==> src/rtl/ram_arbiter.sv <==
// ram_arbiter: two-requester round-robin arbiter in front of a 4x16 RAM.
// Each transaction runs IDLE -> SETUP -> ACCESS -> DONE. Every output is
// driven straight from a flop.
`timescale 1ns/1ps

module ram_arbiter (
    input  logic        clk,
    input  logic        clear,
    input  logic        a_req,
    input  logic        b_req,
    input  logic        a_rw,
    input  logic        b_rw,
    input  logic [1:0]  a_addr,
    input  logic [1:0]  b_addr,
    input  logic [15:0] a_wdata,
    input  logic [15:0] b_wdata,
    output logic        a_gnt,
    output logic        b_gnt,
    output logic        a_done,
    output logic        b_done,
    output logic [15:0] a_rdata,
    output logic [15:0] b_rdata,
    output logic [1:0]  ram_addr,
    output logic        ram_r_w,
    output logic [15:0] ram_in,
    input  logic [15:0] ram_out,
    output logic        busy
);

    typedef enum logic [1:0] {
        IDLE   = 2'd0,
        SETUP  = 2'd1,
        ACCESS = 2'd2,
        DONE   = 2'd3
    } state_t;

    // FSM state and transaction context
    state_t      state_q, state_d;
    logic        last_b_q, last_b_d;   // 1: requester B was served last
    logic        win_b_q, win_b_d;     // 1: current transaction belongs to B
    logic        rw_q, rw_d;           // latched read/write of the winner

    // Registered outputs; ram_addr_q/ram_in_q double as the latched
    // address and write data of the winner
    logic [1:0]  ram_addr_q, ram_addr_d;
    logic [15:0] ram_in_q, ram_in_d;
    logic        ram_r_w_q, ram_r_w_d;
    logic        a_gnt_q, a_gnt_d;
    logic        b_gnt_q, b_gnt_d;
    logic        a_done_q, a_done_d;
    logic        b_done_q, b_done_d;
    logic [15:0] a_rdata_q, a_rdata_d;
    logic [15:0] b_rdata_q, b_rdata_d;
    logic        busy_q, busy_d;

    // Round-robin choice: B wins if it is alone, or if both request and
    // A was served last.
    logic        pick_b;
    assign pick_b = b_req & (~a_req | ~last_b_q);

    // Next-state and next-output logic for the whole arbiter
    always_comb begin
        // NOTE: every signal gets a default before the case so no path
        // leaves one unassigned, which would infer a latch.
        state_d    = state_q;
        last_b_d   = last_b_q;
        win_b_d    = win_b_q;
        rw_d       = rw_q;
        ram_addr_d = ram_addr_q;
        ram_in_d   = ram_in_q;
        ram_r_w_d  = 1'b0;
        a_gnt_d    = 1'b0;
        b_gnt_d    = 1'b0;
        a_done_d   = 1'b0;
        b_done_d   = 1'b0;
        a_rdata_d  = a_rdata_q;
        b_rdata_d  = b_rdata_q;

        unique case (state_q)
            IDLE: begin
                if (a_req || b_req) begin
                    win_b_d    = pick_b;
                    rw_d       = pick_b ? b_rw    : a_rw;
                    ram_addr_d = pick_b ? b_addr  : a_addr;
                    ram_in_d   = pick_b ? b_wdata : a_wdata;
                    a_gnt_d    = ~pick_b;
                    b_gnt_d    = pick_b;
                    state_d    = SETUP;
                end
            end

            SETUP: begin
                // Address and data have settled for a cycle; strobe now.
                ram_r_w_d = rw_q;
                state_d   = ACCESS;
            end

            ACCESS: begin
                // The edge leaving ACCESS samples the RAM read data.
                if (!rw_q) begin
                    if (win_b_q) b_rdata_d = ram_out;
                    else         a_rdata_d = ram_out;
                end
                a_done_d = ~win_b_q;
                b_done_d = win_b_q;
                last_b_d = win_b_q;
                state_d  = DONE;
            end

            DONE: begin
                state_d = IDLE;
            end

            default: begin
                state_d = IDLE;
            end
        endcase

        busy_d = (state_d != IDLE);
    end

    // State and output registers with synchronous clear
    always_ff @(posedge clk) begin
        // NOTE: sequential state uses non-blocking assignments so all
        // flops update together from values sampled before the edge.
        if (clear) begin
            state_q    <= IDLE;
            last_b_q   <= 1'b1;
            win_b_q    <= 1'b0;
            rw_q       <= 1'b0;
            ram_addr_q <= 2'd0;
            ram_in_q   <= 16'd0;
            ram_r_w_q  <= 1'b0;
            a_gnt_q    <= 1'b0;
            b_gnt_q    <= 1'b0;
            a_done_q   <= 1'b0;
            b_done_q   <= 1'b0;
            a_rdata_q  <= 16'd0;
            b_rdata_q  <= 16'd0;
            busy_q     <= 1'b0;
        end else begin
            state_q    <= state_d;
            last_b_q   <= last_b_d;
            win_b_q    <= win_b_d;
            rw_q       <= rw_d;
            ram_addr_q <= ram_addr_d;
            ram_in_q   <= ram_in_d;
            ram_r_w_q  <= ram_r_w_d;
            a_gnt_q    <= a_gnt_d;
            b_gnt_q    <= b_gnt_d;
            a_done_q   <= a_done_d;
            b_done_q   <= b_done_d;
            a_rdata_q  <= a_rdata_d;
            b_rdata_q  <= b_rdata_d;
            busy_q     <= busy_d;
        end
    end

    assign a_gnt    = a_gnt_q;
    assign b_gnt    = b_gnt_q;
    assign a_done   = a_done_q;
    assign b_done   = b_done_q;
    assign a_rdata  = a_rdata_q;
    assign b_rdata  = b_rdata_q;
    assign ram_addr = ram_addr_q;
    assign ram_r_w  = ram_r_w_q;
    assign ram_in   = ram_in_q;
    assign busy     = busy_q;

endmodule
==> config.mk <==
export PLATFORM = ihp-sg13g2
export DESIGN_NAME = ram_arbiter
export DESIGN_NICKNAME = d
export VERILOG_FILES = /design/src/rtl/ram_arbiter.sv
export SDC_FILE = /design/constraint.sdc
export NUM_CORES = 1
export LEC_CHECK = 0
export BUFFER_PORTS_ARGS = -buffer_cell sg13g2_buf_2
export CORE_MARGIN = 24
export CORE_UTILIZATION = 30
export DETAILED_ROUTE_END_ITERATION = 8
export PLACE_DENSITY = 0.57
export SETUP_SLACK_MARGIN = 0.4
export SLEW_MARGIN = 25
export SYNTH_ARGS = -nofsm -noshare
export SYNTH_HDL_FRONTEND = slang
export SYNTH_SLANG_ARGS = --single-unit
==> constraint.sdc <==
create_clock -name clk -period 2.5 [get_ports clk]
set_clock_uncertainty 0.1 [all_clocks]
set_input_delay 0.125 -clock clk [delete_from_list [all_inputs] [get_ports clk]]
set_output_delay 0.125 -clock clk [all_outputs]
set_load 0.1 [all_outputs]
==> impl_metrics.py, run 1 <==
metrics = {
    "outcome": {
        "status": "finished with violations",
        "violations": "max-fanout violations",
    },
    "worst_setup_path": {
        "r2r-start": "state_q[0]",
        "crit_path_top_delay_cell": "dlygate4sd3_1",
        "worst-setup-path-type": "flop to flop",
        "path_cells": "nand2b_2 -> nor3_2 -> buf_1 -> mux2_2 -> dlygate4sd3_1",
        "setup.worst_path.end": "b_rdata[15]",
        "worstReg2RegEnd": "b_rdata[15]",
        "worst-path-buf-inv": 2,
        "end_kind": "flop",
        "required_ps": 2610,
        "startpoint": "state_q[0]",
        "arrival_ps": 1750,
        "crit_fanout": 8,
        "reg2reg_depth": 5,
        "cp.depth": 5,
        "reg2reg_slack_ps": 860,
        "path_delay_family": "buffers and inverters",
        "startpoint_type": "flop",
        "cpPeakStageDelay_ps": 370,
    },
    "clock_network": {
        "path_clk_slew_ps": 30,
        "cts.sinks": 61,
        "cts_setup_buffers": 0,
        "cts_tree": "built",
        "cts_hold_buffers": 37,
        "cts_inserted_buffers": 17,
        "clk_latency_ps": 320,
        "root_buffer": "buf_4",
        "cts_buffer_depth": 2,
        "cts_resized": 0,
        "cts-htree-levels": 4,
    },
    "detailed_routing": {
        "drt_iter0_drc": 221,
        "drc": 0,
        "ant_nets": 0,
        "wl_metal4_um": 259,
        "viasPerCell": 5.132,
        "wl_per_cell_um": 25.19,
        "dr_total_vias": 2730,
        "first_pass_iters": 4,
        "wl_metal3_um": 5249,
        "wl_um": 13400,
        "wl_metal2_um": 7889,
    },
    "floorplan": {
        "core_mm2": 0.01797,
        "tap_cells": 0,
        "fp.dieH_um": 183.9,
        "dieArea_mm2": 0.03382,
        "dieWidth_um": 183.9,
        "io_pins": 114,
        "rows": 35,
        "initial_core_util_pct": 30.83,
    },
    "synth": {
        "synth-seq-area-share_pct": 53.93,
        "syn-cell-area_mm2": 0.005541,
        "netlist-cell-type-count": 23,
        "synth.ff_latch_count": 61,
        "synth_cells": 292,
        "syn-mean-instance-area_um2": 18.98,
        "yosys_warnings": 1,
    },
    "finish": {
        "nets": 589,
        "fin_util_pct": 44.79,
        "fill_cells": 1089,
        "drive_gt1_share_pct": 27.82,
        "finalInstanceArea_mm2": 0.008049,
        "area_growth_pct": 45.25,
        "multi_input_area_mm2": 0.002194,
        "seqCellArea_mm2": 0.002988,
        "antenna_cells": 0,
    },
    "global_route": {
        "grt_pass1_wl_um": 20150,
        "track_usage_pct": 5.404,
        "first_global_vias": 2956,
        "grt-ovfl-total": 0,
        "grt_max_degree": 17,
        "antenna_found_initial": 0,
    },
    "timing": {
        "setup_viol": 0,
        "finalCritPeriodShare_pct": 65.62,
        "max_freq_mhz": 609.6,
        "worst_slew_pin_slew_ps": 234.0,
        "max_slew_margin_pct": 90.67,
        "setup_tns_ps": 0,
        "rsz0062_at_grt": "false",
        "drv_fanout": 1,
        "hold_viol": 0,
        "final_max_slew_viol_count": 0,
        "fin_ws_ps": 859.5,
        "finalCriticalPeriod_ps": 1641,
    },
    "min_path": {
        "min_from": "a_req",
        "hold_class": "input pin to flop",
    },
    "power_and_ir_drop": {
        "powerDensity_mw_per_mm2": 328.1,
        "leakagePower_nw": 670.6,
        "ir_drop_mv": 2.874,
    },
    "run": {
        "max_cap_violations": 0,
    },
    "placement": {
        "io_buffers": 113,
        "gp_congestion": 0.5092,
        "placed_area_mm2": 0.007036,
        "post-place-ws_ps": 1086,
        "dpl.hpwl_um": 10690,
    },
}
## flip-flops by register name, indices dropped and copies added (netlist names)
name / flops
a_done: 1
a_gnt: 1
a_rdata: 16
b_done: 1
b_gnt: 1
b_rdata: 16
busy: 1
last_b_q: 1
ram_addr: 2
ram_in: 16
ram_r_w: 1
rw_q: 1
state_q: 2
win_b_q: 1
## layout make-up
class / instances / area share (%)
Timing Repair Buffer: 186 / 23.49
Clock buffer: 17 / 4.869
Clock inverter: 3 / 0.2029
Inverter: 23 / 1.555
Multi-Input combinational cell: 181 / 27.25
Tie cell: 61 / 5.500
Sequential cell: 61 / 37.13
## logic make-up after synthesis
| kind of cell | Yosys count | synth area share [%] |
|---|---|---|
| simple gates | 87 | 14.64 |
| compound gates | 61 | 13.72 |
| flops | 61 | 53.93 |
| buf+inv | 49 | 6.352 |
| mux | 33 | 11.23 |
| other cells | 1 | 0.1310 |
## Yosys cell counts
cell type	count	share of area, %
a21oi_1	3	0.49
a221oi_1	38	10
and2_1	20	3.3
buf_1	21	2.8
buf_2	3	0.49
buf_8	2	0.85
dfrbpq_1	61	54
inv_1	23	2.3
mux2_1	20	6.5
mux2_2	13	4.7
nand2_1	1	0.13
nand2b_1	1	0.16
nand2b_2	1	0.26
nor2_1	3	0.39
nor2b_1	48	7.9
nor3_1	4	0.65
nor3_2	2	0.59
nor4_1	1	0.20
o21ai_1	20	3.3
or2_1	3	0.49
or2_2	2	0.39
or3_1	1	0.23
tiehi	1	0.13
## layer usage
layer | part of all wire [%] | GRT usage [%] | vias to the layer above
Metal3 | 39 | 7.791 | 40
Metal4 | 1.9 | 0 | 0
Metal2 | 59 | 14.61 | 1198
Metal1 | - | - | 1492
Metal5 | 0 | 0 | -
## how the worst min path moves through the flow
| stage | end | slack, ps | cells after the start |
|---|---|---|---|
| 2_1_floorplan | ram_addr[1] | 140 | 2 |
| 3_3_place_gp | ram_in[6] | 200 | 2 |
| 3_5_place_dp | ram_in[6] | 200 | 2 |
| 4_1_cts | b_gnt | 0.5 | 3 |
| 5_1_grt | b_gnt | 20 | 3 |
| 6_report | b_gnt | 20 | 3 |
## layout by cell type (no fill, tap or decap)
master	instances
nand2b_1	1
and2_1	20
nor3_2	2
inv_1	26
nor3_1	4
buf_2	113
nor2_1	3
dlygate4sd3_1	37
tiehi	61
nor4_1	1
a221oi_1	38
mux2_1	20
or2_2	2
or2_1	3
dfrbpq_1	61
buf_4	1
nand2_1	1
nand2b_2	1
or3_1	1
a21oi_1	3
buf_8	16
mux2_2	13
nor2b_1	48
o21ai_1	20
buf_1	36
## worst reg2reg max path, stage by stage, from the launching register on
cell           delay [ps]
dfrbpq_1              200
nand2b_2              150
nor3_2                210
buf_1                 270
mux2_2                230
dlygate4sd3_1         370
## metrics by stage
step,total power [mW],cells,hold WS [ps]
finish,2.641,532,17.46
floorplan,1.742,352,143.5
global placement,1.851,475,195.5
CTS,2.670,532,0.5402
global route,2.738,532,21.05
detailed placement,1.854,475,196.8
## power by group
| group | switching, mW | internal [mW] |
|---|---|---|
| Sequential | 0.0190 | 1.39 |
| Clock | 0.282 | 0.484 |
| Combinational | 0.308 | 0.153 |
| Total | 0.609 | 2.03 |
(Power assumes the default switching activity.)
==> run 2: changes to the inputs <==
==> constraint.sdc (replaced) <==
create_clock -name clk -period 1.7 [get_ports clk]
set_clock_uncertainty 0.1 [all_clocks]
set_input_delay 0.085 -clock clk [delete_from_list [all_inputs] [get_ports clk]]
set_output_delay 0.085 -clock clk [all_outputs]
set_load 0.1 [all_outputs]
==> run 2 against run 1 <==
The run still ends with max-fanout violations unresolved. Final cell count is 2.6% higher. Total power is 48% higher. Non-clock buffer count is 14 higher. Sequential power is 48% higher. Register-to-register slack worse by 360 ps. Critical endpoint is now b_rdata[0]. Highest routed layer is now Metal5.
==> impl_metrics.py, run 2 (same netlist as run 1, synthesis figures left out) <==
metrics = {
    "placement": {
        "post-place-ws_ps": 408.4,
        "gp_congestion": 0.5095,
        "dpl.hpwl_um": 11050,
        "io_buffers": 113,
    },
    "detailed_routing": {
        "wl_um": 14000,
        "drt_iter0_drc": 174,
        "dr_total_vias": 2792,
        "wl_per_cell_um": 25.65,
        "ant_nets": 0,
        "first_pass_iters": 4,
        "viasPerCell": 5.114,
        "drc": 0,
    },
    "worst_setup_path": {
        "arrival_ps": 1300,
        "required_ps": 1810,
        "startpoint_type": "flop",
        "end_kind": "flop",
        "worst-setup-path-type": "flop to flop",
        "crit_fanout": 8,
    },
    "power_and_ir_drop": {
        "powerDensity_mw_per_mm2": 474.6,
        "leakagePower_nw": 658.7,
        "power_switching_uw": 903.0,
        "clkPwrFrac_pct": 28.9,
        "sw_frac_of_total_pct": 23.12,
        "p_int_mw": 3.002,
        "power.share.combinational_pct": 17.8,
        "p_seq_share_pct": 53.2,
        "power_mw": 3.906,
        "ir_drop_mv": 7.573,
    },
    "clock_network": {
        "cts_inserted_buffers": 17,
        "cts_tree": "built",
        "root_buffer": "buf_4",
        "cts.sinks": 61,
        "cts_buffer_depth": 2,
        "clk_latency_ps": 320,
        "cts-htree-levels": 4,
        "path_clk_slew_ps": 30,
    },
    "floorplan": {
        "io_pins": 114,
        "dieWidth_um": 183.9,
        "fp.dieH_um": 183.9,
        "core_mm2": 0.01797,
        "dieArea_mm2": 0.03382,
        "rows": 35,
        "tap_cells": 0,
        "initial_core_util_pct": 30.83,
    },
    "global_route": {
        "grt_max_degree": 17,
        "antenna_found_initial": 0,
        "track_usage_pct": 5.702,
        "grt-ovfl-total": 0,
        "first_global_vias": 3033,
        "grt_pass1_wl_um": 21070,
    },
    "finish": {
        "antenna_cells": 0,
        "final_common_cell": "buf_2",
        "mostFrequentLayoutCells": "118 x buf_2, 61 x dfrbpq_1, 61 x tiehi",
        "drive_gt1_share_pct": 28.21,
        "fill_cells": 1105,
        "fin_util_pct": 45.80,
        "area_growth_pct": 48.53,
        "seqCellArea_mm2": 0.002988,
        "multi_input_area_mm2": 0.002194,
        "nets": 603,
    },
    "timing": {
        "worst_hold_slack_ps": 11.00,
        "setup_tns_ps": 0,
        "finalCritPeriodShare_pct": 70.33,
        "fin_ws_ps": 504.4,
        "final_max_slew_viol_count": 0,
        "drv_fanout": 1,
        "finalCriticalPeriod_ps": 1196,
        "max_slew_margin_pct": 90.80,
        "hold_viol": 0,
        "max_freq_mhz": 836.4,
        "worst_slew_pin_slew_ps": 230.8,
        "setup_viol": 0,
        "rsz0062_at_grt": "false",
    },
    "outcome": {
        "violations": "max-fanout violations",
        "status": "finished with violations",
    },
    "run": {
        "max_cap_violations": 0,
    },
    "min_path": {
        "hold_class": "input pin to flop",
    },
}
[run 2: cell types whose count changed in the layout (fill, tap and decap cells not counted), sizes merged]
cell         previous run  this run
buf                   166       174
dlygate4sd3            37        43
[run 2: timing repair]
| item | in CTS | in global routing |
|---|---|---|
| hold buffers | 43 | 0 |
| setup buffers | 5 | 2 |
| gates resized for setup | 0 | 1 |
| endpoints found under the hold margin | 54 | 0 |
| endpoints found under the setup margin | 1 | 11 |
| pin swaps | 1 | 1 |
[run 2: power groups by stage]
stage / Clock, mW / Sequential [mW] / Combinational, mW
6_report: 1.13 / 2.08 / 0.697
5_1_grt: 1.23 / 2.09 / 0.746
4_1_cts: 1.17 / 2.08 / 0.701
3_5_place_dp: 0 / 2.10 / 0.635
3_3_place_gp: 0 / 2.10 / 0.629
2_1_floorplan: 0 / 2.35 / 0.210
[run 2: cell type report]
type	instances	share of cell area, %
sequential	61	36.31
multi-input combinational	181	26.65
timing repair buffer	200	25.18
tie	61	5.379
clock buffer	17	4.762
inverter	23	1.521
clock inverter	3	0.1984
[run 2: path summary, 6_finish.rpt]
check,startpoint,to,slack (ps),depth (start not counted)
worst max-delay path,state_q[0],b_rdata[0],500,4
worst min-delay path,b_wdata[0],ram_in[0],10,4
worst max register to register,state_q[0],b_rdata[0],500,4
worst min register to register,ram_in[12],ram_in[12],200,2
[run 2: layer usage]
metal	vias up	routed length [um]	global-route usage (%)	part of all wire [%]
Metal1	1524	-	-	-
Metal2	1200	8447	15.77	60
Metal3	63	5246	7.946	37
Metal4	5	289	0	2.1
Metal5	-	19	0	0.14
[run 2: per-stage QoR]
stage	std cells	area (um2)
2_1_floorplan	352	5977
3_3_place_gp	476	7063
3_5_place_dp	476	7063
4_1_cts	544	8214
5_1_grt	546	8230
6_report	546	8230
[run 2: worst max-delay path, stage by stage (launching register included)]
cell	delay (ps)
dfrbpq_1	200
nand2b_2	160
nor3_2	210
buf_2	210
mux2_2	210
==> run 3: changes to the inputs <==
--- a/config.mk
+++ b/config.mk
@@ -9,7 +9,7 @@
 export CORE_MARGIN = 24
 export CORE_UTILIZATION = 30
 export DETAILED_ROUTE_END_ITERATION = 8
-export PLACE_DENSITY = 0.57
+export PLACE_DENSITY = 0.59
 export SETUP_SLACK_MARGIN = 0.4
 export SLEW_MARGIN = 25
 export SYNTH_ARGS = -nofsm -noshare
==> constraint.sdc (replaced) <==
create_clock -name clk -period 1 [get_ports clk]
set_clock_uncertainty 0.1 [all_clocks]
set_input_delay 0.05 -clock clk [delete_from_list [all_inputs] [get_ports clk]]
set_output_delay 0.05 -clock clk [all_outputs]
set_load 0.1 [all_outputs]
==> run 3 against run 2 <==
Largest cell class is now non-clock buffers. The run ends with negative hold slack, max-fanout violations, negative setup slack unresolved. Critical path depth grew 1. Total power grew 91%. Flip-flop and latch count unchanged.
==> impl_metrics.py, run 3 (same netlist as run 1, synthesis figures left out) <==
metrics = {
    "outcome": {
        "status": "finished with violations",
        "violations": "negative hold slack, max-fanout violations, negative setup slack",
    },
    "worst_setup_path": {
        "crit_path_top_delay_cell": "dfrbpq_2",
        "cpPeakStageDelay_ps": 180,
        "path_cells": "nand2b_2 -> nor3_2 -> buf_2 -> buf_8 -> mux2_2",
        "r2r-start": "state_q[0]",
        "path_delay_family": "simple AND/OR/NAND/NOR gates",
        "reg2reg_depth": 5,
        "worst-setup-path-type": "flop to flop",
        "required_ps": 1110,
        "arrival_ps": 1130,
        "crit_fanout": 5,
        "worst-path-buf-inv": 2,
        "reg2reg_slack_ps": -20,
        "end_kind": "flop",
        "startpoint_type": "flop",
        "worstReg2RegEnd": "a_rdata[3]",
    },
    "detailed_routing": {
        "ant_nets": 0,
        "wl_per_cell_um": 26.74,
        "first_pass_iters": 4,
        "viasPerCell": 5.100,
        "dr_total_vias": 3055,
        "drt_iter0_drc": 170,
        "wl_um": 16020,
        "drc": 0,
    },
    "power_and_ir_drop": {
        "power_mw": 7.457,
        "powerDensity_mw_per_mm2": 683.0,
        "leakagePower_nw": 585.7,
        "ir_drop_mv": 7.891,
    },
    "timing": {
        "setup_viol": 11,
        "finalCriticalPeriod_ps": 1017,
        "finalCritPeriodShare_pct": 101.7,
        "worst_slew_pin_slew_ps": 184.1,
        "rsz0062_at_grt": "true",
        "max_slew_margin_pct": 92.66,
        "max_freq_mhz": 982.9,
        "hold_viol": 29,
        "fin_ws_ps": -17.42,
        "drv_fanout": 1,
        "setup_tns_ps": -80.95,
        "final_max_slew_viol_count": 0,
        "worst_hold_slack_ps": -86.88,
    },
    "placement": {
        "dp_cells": 493,
        "placed_area_mm2": 0.007435,
        "gp_congestion": 0.5264,
        "post-place-ws_ps": -58.37,
        "dpl.hpwl_um": 11190,
        "io_buffers": 113,
    },
    "floorplan": {
        "core_mm2": 0.01797,
        "initial_core_util_pct": 30.83,
        "rows": 35,
        "io_pins": 114,
        "dieArea_mm2": 0.03382,
        "fp.dieH_um": 183.9,
        "dieWidth_um": 183.9,
        "tap_cells": 0,
    },
    "min_path": {
        "hold_class": "input pin to flop",
        "whs_endpoint": "b_rdata[11]",
        "min_from": "ram_out[11]",
        "holdPathStages": 3,
    },
    "finish": {
        "area_growth_pct": 97.05,
        "mostFrequentLayoutCells": "76 x buf_1, 68 x buf_2, 61 x tiehi",
        "final_common_cell": "buf_1",
        "finalInstanceArea_mm2": 0.01092,
        "seqCellArea_mm2": 0.003086,
        "antenna_cells": 0,
        "drive_gt1_share_pct": 41.07,
        "multi_input_area_mm2": 0.002261,
        "fill_cells": 869,
        "nets": 644,
        "fin_util_pct": 60.76,
        "final_cells": 599,
    },
    "clock_network": {
        "cts_buffer_depth": 2,
        "cts.sinks": 61,
        "clk_latency_ps": 320,
        "path_clk_slew_ps": 30,
        "cts_tree": "built",
        "root_buffer": "buf_4",
        "cts-htree-levels": 4,
        "cts_inserted_buffers": 17,
    },
    "global_route": {
        "grt-ovfl-total": 0,
        "first_global_vias": 3177,
        "grt_max_degree": 17,
        "grt_pass1_wl_um": 23560,
        "antenna_found_initial": 0,
        "track_usage_pct": 6.375,
    },
    "run": {
        "max_cap_violations": 0,
    },
}
-- run 3: worst max path at each step --
stage	from	end	slack [ps]	cells after the start
detailed placement	b_req	ram_in[14]	-60	7
global placement	state_q[1]	ram_addr[1]	10	4
finish	state_q[0]	a_rdata[3]	-20	5
global route	state_q[1]	ram_addr[0]	-70	4
floorplan	state_q[0]	a_rdata[10]	-80	4
CTS	state_q[0]	b_rdata[0]	-2	5
-- run 3: tightest hold or removal path: stages --
cell and delay (ps):
buf_2 60, nor2b_1 80, mux2_1 120
-- run 3: where the power goes --
part	internal [mW]	switching, mW	total [mW]
combinational	0.887	0.827	1.71
sequential	3.52	0.113	3.64
clock	1.35	0.760	2.11
total	5.76	1.70	7.46
-- run 3: timing repair --
action / in CTS / in global routing
pin swaps: 3 / 4
hold buffers: 29 / 2
endpoints found under the hold margin: 52 / 28
endpoints found under the setup margin: 117 / 117
setup buffers: 22 / 21
resized for setup: 214 / 26
-- run 3: final cells by class --
class | instances | area share [%]
Multi-Input combinational cell | 181 | 20.70
Sequential cell | 61 | 28.27
Clock inverter | 3 | 0.1496
Timing Repair Buffer | 241 | 41.29
Clock buffer | 29 | 4.387
Inverter | 23 | 1.147
Tie cell | 61 | 4.054
-- run 3: metal layers --
layer	vias up	global-route usage [%]	routed length (um)
Metal2	1373	17.47	9584
Metal3	63	9.016	6154
Metal4	0	0	280
Metal1	1619	-	-
Metal5	-	0	0
